$ cat src/rtl/dmem_pkg.sv
// Shared address map, STATUS bit layout and region decode for the data-side responder.
package dmem_pkg;

    localparam logic [31:0] ADDR_TIMER   = 32'h8000_0000;
    localparam logic [31:0] ADDR_TIMECMP = 32'h8000_0004;
    localparam logic [31:0] ADDR_STATUS  = 32'h8000_0008;
    localparam logic [31:0] ADDR_TOHOST  = 32'h8000_000C;
    localparam logic [3:0]  RAM_NIBBLE   = 4'h0;

    localparam int unsigned STAT_IRQ = 0;
    localparam int unsigned STAT_ERR = 1;

    typedef enum logic [2:0] {
        REG_RAM,
        REG_TIMER,
        REG_TIMECMP,
        REG_STATUS,
        REG_TOHOST,
        REG_NONE
    } region_t;

    // Decodes on the word-aligned address so misaligned reads land on the aligned word.
    function automatic region_t decodeRegion(logic [31:0] adr);
        logic [31:0] wordAdr;
        region_t     region;
        wordAdr = {adr[31:2], 2'b00};
        if (adr[31:28] == RAM_NIBBLE) begin
            region = REG_RAM;
        end else begin
            unique case (wordAdr)
                ADDR_TIMER:   region = REG_TIMER;
                ADDR_TIMECMP: region = REG_TIMECMP;
                ADDR_STATUS:  region = REG_STATUS;
                ADDR_TOHOST:  region = REG_TOHOST;
                default:      region = REG_NONE;
            endcase
        end
        return region;
    endfunction

endpackage

$ cat src/rtl/mmio_timer.sv
// Free-running 32-bit timer with a compare register and a sticky compare interrupt.
module mmio_timer (
    input  logic        clk,
    input  logic        reset,
    input  logic        timerWe,
    input  logic        timecmpWe,
    input  logic        irqClr,
    input  logic [31:0] wrData,
    output logic [31:0] counter,
    output logic [31:0] timecmp,
    output logic        irq
);

    logic [31:0] counterQ, counterD;
    logic [31:0] timecmpQ, timecmpD;
    logic        irqQ, irqD;

    always_comb begin
        counterD = timerWe ? wrData : counterQ + 32'd1;
        timecmpD = timecmpWe ? wrData : timecmpQ;
        // Compare uses pre-edge values; a pending set beats a same-cycle clear.
        if (counterQ == timecmpQ) begin
            irqD = 1'b1;
        end else if (irqClr) begin
            irqD = 1'b0;
        end else begin
            irqD = irqQ;
        end
    end

    always_ff @(posedge clk or posedge reset) begin
        if (reset) begin
            counterQ <= 32'd0;
            timecmpQ <= 32'hFFFF_FFFF;
            irqQ     <= 1'b0;
        end else begin
            counterQ <= counterD;
            timecmpQ <= timecmpD;
            irqQ     <= irqD;
        end
    end

    assign counter = counterQ;
    assign timecmp = timecmpQ;
    assign irq     = irqQ;

endmodule

$ cat src/rtl/dmem_responder.sv
// Data-port responder: word RAM plus timer, STATUS and tohost registers, combinational reads.
module dmem_responder
    import dmem_pkg::*;
#(
    parameter int unsigned RAM_WORDS = 64
) (
    input  logic        clk,
    input  logic        reset,
    input  logic        MemWrite,
    input  logic [31:0] DataAdr,
    input  logic [31:0] WriteData,
    output logic [31:0] ReadData,
    output logic        timer_irq,
    output logic        tohost_valid,
    output logic [31:0] tohost_data,
    output logic        bus_err
);

    localparam int unsigned AddrW = $clog2(RAM_WORDS);

    logic [31:0] ram [RAM_WORDS];

    region_t         region;
    logic            misaligned;
    logic            validWr;
    logic            ramWe, timerWe, timecmpWe, statusWe, tohostWe;
    logic            errSet, errClr, irqClr;
    logic [AddrW-1:0] ramIdx;
    logic [31:0]     counter, timecmp, statusWord;
    logic            irq;
    logic            errQ, errD;
    logic            tohostValidQ;
    logic [31:0]     tohostDataQ;

    assign region     = decodeRegion(DataAdr);
    assign misaligned = |DataAdr[1:0];
    assign ramIdx     = DataAdr[AddrW+1:2];

    // Misaligned writes are dropped in every region and only flag an error.
    assign validWr   = MemWrite && !misaligned;
    assign ramWe     = validWr && (region == REG_RAM);
    assign timerWe   = validWr && (region == REG_TIMER);
    assign timecmpWe = validWr && (region == REG_TIMECMP);
    assign statusWe  = validWr && (region == REG_STATUS);
    assign tohostWe  = validWr && (region == REG_TOHOST);
    assign errSet    = MemWrite && (misaligned || (region == REG_NONE));
    assign irqClr    = statusWe && WriteData[STAT_IRQ];
    assign errClr    = statusWe && WriteData[STAT_ERR];

    mmio_timer u_timer (
        .clk       (clk),
        .reset     (reset),
        .timerWe   (timerWe),
        .timecmpWe (timecmpWe),
        .irqClr    (irqClr),
        .wrData    (WriteData),
        .counter   (counter),
        .timecmp   (timecmp),
        .irq       (irq)
    );

    always_ff @(posedge clk) begin
        if (ramWe) begin
            ram[ramIdx] <= WriteData;
        end
    end

    always_comb begin
        errD = errQ;
        if (errSet) begin
            errD = 1'b1;
        end else if (errClr) begin
            errD = 1'b0;
        end
    end

    always_ff @(posedge clk or posedge reset) begin
        if (reset) begin
            errQ         <= 1'b0;
            tohostValidQ <= 1'b0;
            tohostDataQ  <= 32'd0;
        end else begin
            errQ <= errD;
            if (tohostWe) begin
                tohostValidQ <= 1'b1;
                tohostDataQ  <= WriteData;
            end
        end
    end

    always_comb begin
        statusWord           = 32'd0;
        statusWord[STAT_IRQ] = irq;
        statusWord[STAT_ERR] = errQ;
    end

    always_comb begin
        ReadData = 32'd0;
        unique case (region)
            REG_RAM:     ReadData = ram[ramIdx];
            REG_TIMER:   ReadData = counter;
            REG_TIMECMP: ReadData = timecmp;
            REG_STATUS:  ReadData = statusWord;
            REG_TOHOST:  ReadData = tohostDataQ;
            default:     ReadData = 32'd0;
        endcase
    end

    assign timer_irq    = irq;
    assign bus_err      = errQ;
    assign tohost_valid = tohostValidQ;
    assign tohost_data  = tohostDataQ;

endmodule

$ cat config.mk
export PLATFORM = ihp-sg13g2
export DESIGN_NAME = dmem_responder
export DESIGN_NICKNAME = d
export VERILOG_FILES = /design/src/rtl/dmem_pkg.sv /design/src/rtl/mmio_timer.sv /design/src/rtl/dmem_responder.sv
export SDC_FILE = /design/constraint.sdc
export NUM_CORES = 2
export LEC_CHECK = 0
export BUFFER_PORTS_ARGS = -buffer_cell sg13g2_buf_2
export CAP_MARGIN = 20
export CORE_UTILIZATION = 45
export CTS_CLUSTER_DIAMETER = 100
export DETAILED_ROUTE_END_ITERATION = 6
export PLACE_DENSITY_LB_ADDON = 0.15
export SETUP_SLACK_MARGIN = 0.5
export SLEW_MARGIN = 20
export SYNTH_ARGS = -nofsm -noshare
export SYNTH_HDL_FRONTEND = slang
export SYNTH_HIERARCHICAL = 1
export SYNTH_SLANG_ARGS = --single-unit
export TNS_END_PERCENT = 5
$ cat constraint.sdc
create_clock -name clk -period 2.7 [get_ports clk]
set_clock_uncertainty 0.05 [all_clocks]
set_input_delay 0.27 -clock clk [delete_from_list [all_inputs] [get_ports clk]]
set_output_delay 0.27 -clock clk [all_outputs]
set_load 0.03 [all_outputs]
==> results.py <==
metrics = {
    "run_status": {
        "outcome": "finished, violations left",
        "violations": "max-fanout violations, negative setup slack",
    },
    "critical_path": {
        "critPathBufInv": 8,
        "path_delay_family": "buffers and inverters",
        "r2r-start": "u_timer/counter[4]",
        "start_kind": "input pin",
        "path_cells": "buf_4 -> buf_8 -> buf_8 -> buf_2 -> buf_8 -> mux2_1 -> a22oi_1 -> o21ai_1 -> o21ai_1 -> buf_4 -> nand3_1 -> o21ai_1 -> nand3_1 -> buf_4 -> buf_2",
        "critPathSlowestCell": "o21ai_1",
        "crit_required_ps": 2380,
        "r2r-end": "u_timer/counter[30]",
        "rr_worst_depth": 4,
        "end_kind": "output port",
        "critical_path_class": "input pin to output port",
        "critPathMaxFanout": 8,
        "reg2reg_slack_ps": 790,
        "crit_arrival_ps": 2520,
        "critPathMaxStageDelay_ps": 340,
    },
    "clock_network": {
        "clk_pin_slew_ps": 30,
        "tritoncts": "done",
        "cts_buffer_depth": 4,
        "cts.root.buffer_cell": "buf_16",
        "cts-htree-levels": 6,
        "cts_buffers": 351,
        "cts.sinks": 2147,
        "clock_latency_ps": 470,
    },
    "power_and_ir_drop": {
        "power_frac_clock": 0.407,
        "vdd_drop_max_v": 0.00959,
        "p_comb_frac": 0.040,
        "p_total_w": 0.0782,
        "swShare": 0.162,
        "intPower_w": 0.0655,
        "power.density_nw_per_um2": 341,
        "cellLeakagePower_nw": 13600,
        "switchingPower_w": 0.0127,
        "seq_power_share": 0.553,
    },
    "cells_and_area": {
        "fin_cells": 11100,
        "fin_nets": 11100,
        "final_common_cell": "mux2_1",
        "final_cell_mix": "mux2_1, dfrbpq_1, tiehi",
        "drive_gt1_frac": 0.135,
        "area_growth_pct": 20.6,
    },
    "place": {
        "dpl.hpwl_mm": 405,
        "routabilityCongestion": 0.513,
        "dp_cells": 10700,
        "port_buffers": 133,
    },
    "worst_hold_path": {
        "min_path_type": "input pin to flip-flop",
        "hp-start": "WriteData[5]",
        "hold_end": "ram[12][5]",
        "min_delay_path_depth": 2,
    },
    "global_routing": {
        "grt_max_degree": 17,
        "first_global_vias": 75100,
        "antenna_found_initial": 17,
        "grt_usage": 0.139,
        "overflow": 0,
        "grt_pass1_wl_mm": 714,
    },
    "yosys": {
        "ys.flop_type": "dfrbpq_1",
        "synth_seq_area_share": 0.554,
        "ys_types": 40,
        "synth_area_um2": 190000,
        "yosys_warnings": 4,
        "avgSynthCellArea_um2": 24.6,
        "synth_seq_cells": 2147,
        "netlist_instances": 7728,
    },
    "timing": {
        "period_share": 1.05,
        "whs_ps": 130,
        "final.min_clock_period_ps": 2840,
        "worstMarginPinSlew_ps": 655,
        "setup_ws_ps": -139,
        "hold_viol": 0,
        "rsz0062_at_grt": "true",
        "slew_viol_final": 0,
        "clock.fmax_ghz": 0.352,
        "slew_headroom": 0.739,
        "finalSetupViolations": 11,
        "drv_fanout": 2,
    },
    "detailed_routing": {
        "dr.pass1.iters": 7,
        "antenna_left": 0,
        "viasPerCell": 6.54,
        "num_vias": 72700,
        "wl_mm": 523,
        "drc": 0,
        "wl_per_cell_um": 47.1,
        "drt_iter0_drc": 5250,
    },
    "flow_run": {
        "cap_violations": 0,
    },
    "floorplanning": {
        "core_area_um2": 420000,
        "die_h_um": 685,
        "io_pins": 134,
        "core.rowCount": 171,
        "nWellTaps": 0,
        "start_util": 0.453,
        "dieArea_um2": 469000,
        "dieWidth_um": 685,
    },
}
worst max path at each step:
stage                from                   to  cells after the start
2_1_floorplan  DataAdr[6]  u_timer/counter[31]                     13
3_3_place_gp   DataAdr[2]          ReadData[5]                     13
3_5_place_dp   DataAdr[2]          ReadData[5]                     13
4_1_cts        ram[27][5]          ReadData[5]                      8
5_1_grt        ram[26][5]          ReadData[5]                      8
6_report       DataAdr[4]         ReadData[13]                     15
metal layers:
metal   routed length, um  vias up  part of all wire   GRT usage
Metal1                  -    34600                 -           -
Metal2             259000    35800              0.50       0.325
Metal3             239000     2184              0.46       0.231
Metal4              24100       29             0.046     0.00643
Metal5                349        -           0.00067  0.00000714
synth_stat cells (2+ instances only):
master / count / area, um2
a21oi_1: 180 / 1630
or2_1: 12 / 109
buf_1: 287 / 2080
nand3b_1: 4 / 50.8
xor2_1: 6 / 87.1
nor4_2: 8 / 174
nand2_2: 24 / 261
a22oi_1: 440 / 4770
a221oi_1: 197 / 2860
o21ai_1: 358 / 3250
and3_1: 9 / 114
buf_16: 35 / 1590
mux2_1: 2504 / 45400
nand2b_1: 125 / 1130
mux4_1: 104 / 3960
a21o_1: 29 / 368
nor2_2: 35 / 381
inv_1: 57 / 310
nand3_1: 81 / 735
buf_2: 68 / 617
dfrbpq_1: 2147 / 105000
and4_1: 5 / 72.6
buf_4: 203 / 2950
or4_1: 8 / 116
or3_1: 2 / 25.4
buf_8: 321 / 7570
and2_1: 36 / 327
nor4_1: 24 / 261
xnor2_1: 38 / 552
nor2_1: 160 / 1160
nand2_1: 139 / 1010
nor3_2: 3 / 49.0
nand4_1: 37 / 403
nor3_1: 17 / 154
nor2b_1: 20 / 181
timing repair:
item	4_1_cts	5_1_grt
endpoints found under the setup margin	32	32
pin swaps	72	34
resized for setup	132	51
endpoints found under the hold margin	77	0
hold buffers	26	0
setup buffers	4	1
kinds of logic after synthesis:
family,after synthesis,synth area share
buf+inv,972,0.0796
xor+xnor,44,0.00336
simple gates,752,0.0356
compound gates,1204,0.0678
other cells,1,0.0000382
mux,2608,0.260
flops,2147,0.554
sequential cells by signal (all words and copies together), names as in the netlist:
signal           flops
bus_err              1
tohost_valid         1
u_timer/irq          1
u_timer/timecmp     32
ram               2048
u_timer/counter     32
tohost_data         32
stage by stage:
stage / setup slack, ps / utilization / cell area, um2 / TNS (ps)
6_report: -139 / 0.546 / 229000 / -785
3_5_place_dp: -622 / 0.499 / 210000 / -6790
3_3_place_gp: -641 / 0.499 / 210000 / -5350
5_1_grt: -284 / 0.546 / 229000 / -3560
2_1_floorplan: 895 / - / 205000 / 0
4_1_cts: -215 / 0.545 / 229000 / -1510
layout make-up:
type / instances / area, um2
inverters: 58 / 318
tie cells: 2048 / 14900
repair buffers: 1837 / 20800
multi-input cells: 4608 / 70000
clock inverters: 1 / 5.44
clock buffers: 395 / 17900
fillers: 21400 / 191000
diodes: 11 / 59.9
flip-flops and latches: 2147 / 105000
power by group through the flow:
stage / Combinational, W / Sequential, W / Clock, W
final: 0.00310 / 0.0433 / 0.0319
after global routing: 0.00331 / 0.0433 / 0.0329
after CTS: 0.00300 / 0.0433 / 0.0317
after detailed placement: 0.00292 / 0.0436 / 0
after global placement: 0.00291 / 0.0436 / 0
after floorplan: 0.00172 / 0.0436 / 0
worst reg2reg max path, delay by kind of cell (launching register included):
kind	cells	stage delay (ps)
DFF	1	260
AOI/OAI and AO/OA	1	230
and+or+nand+nor	3	1230
Note: power is estimated with default switching activity, not from simulation.
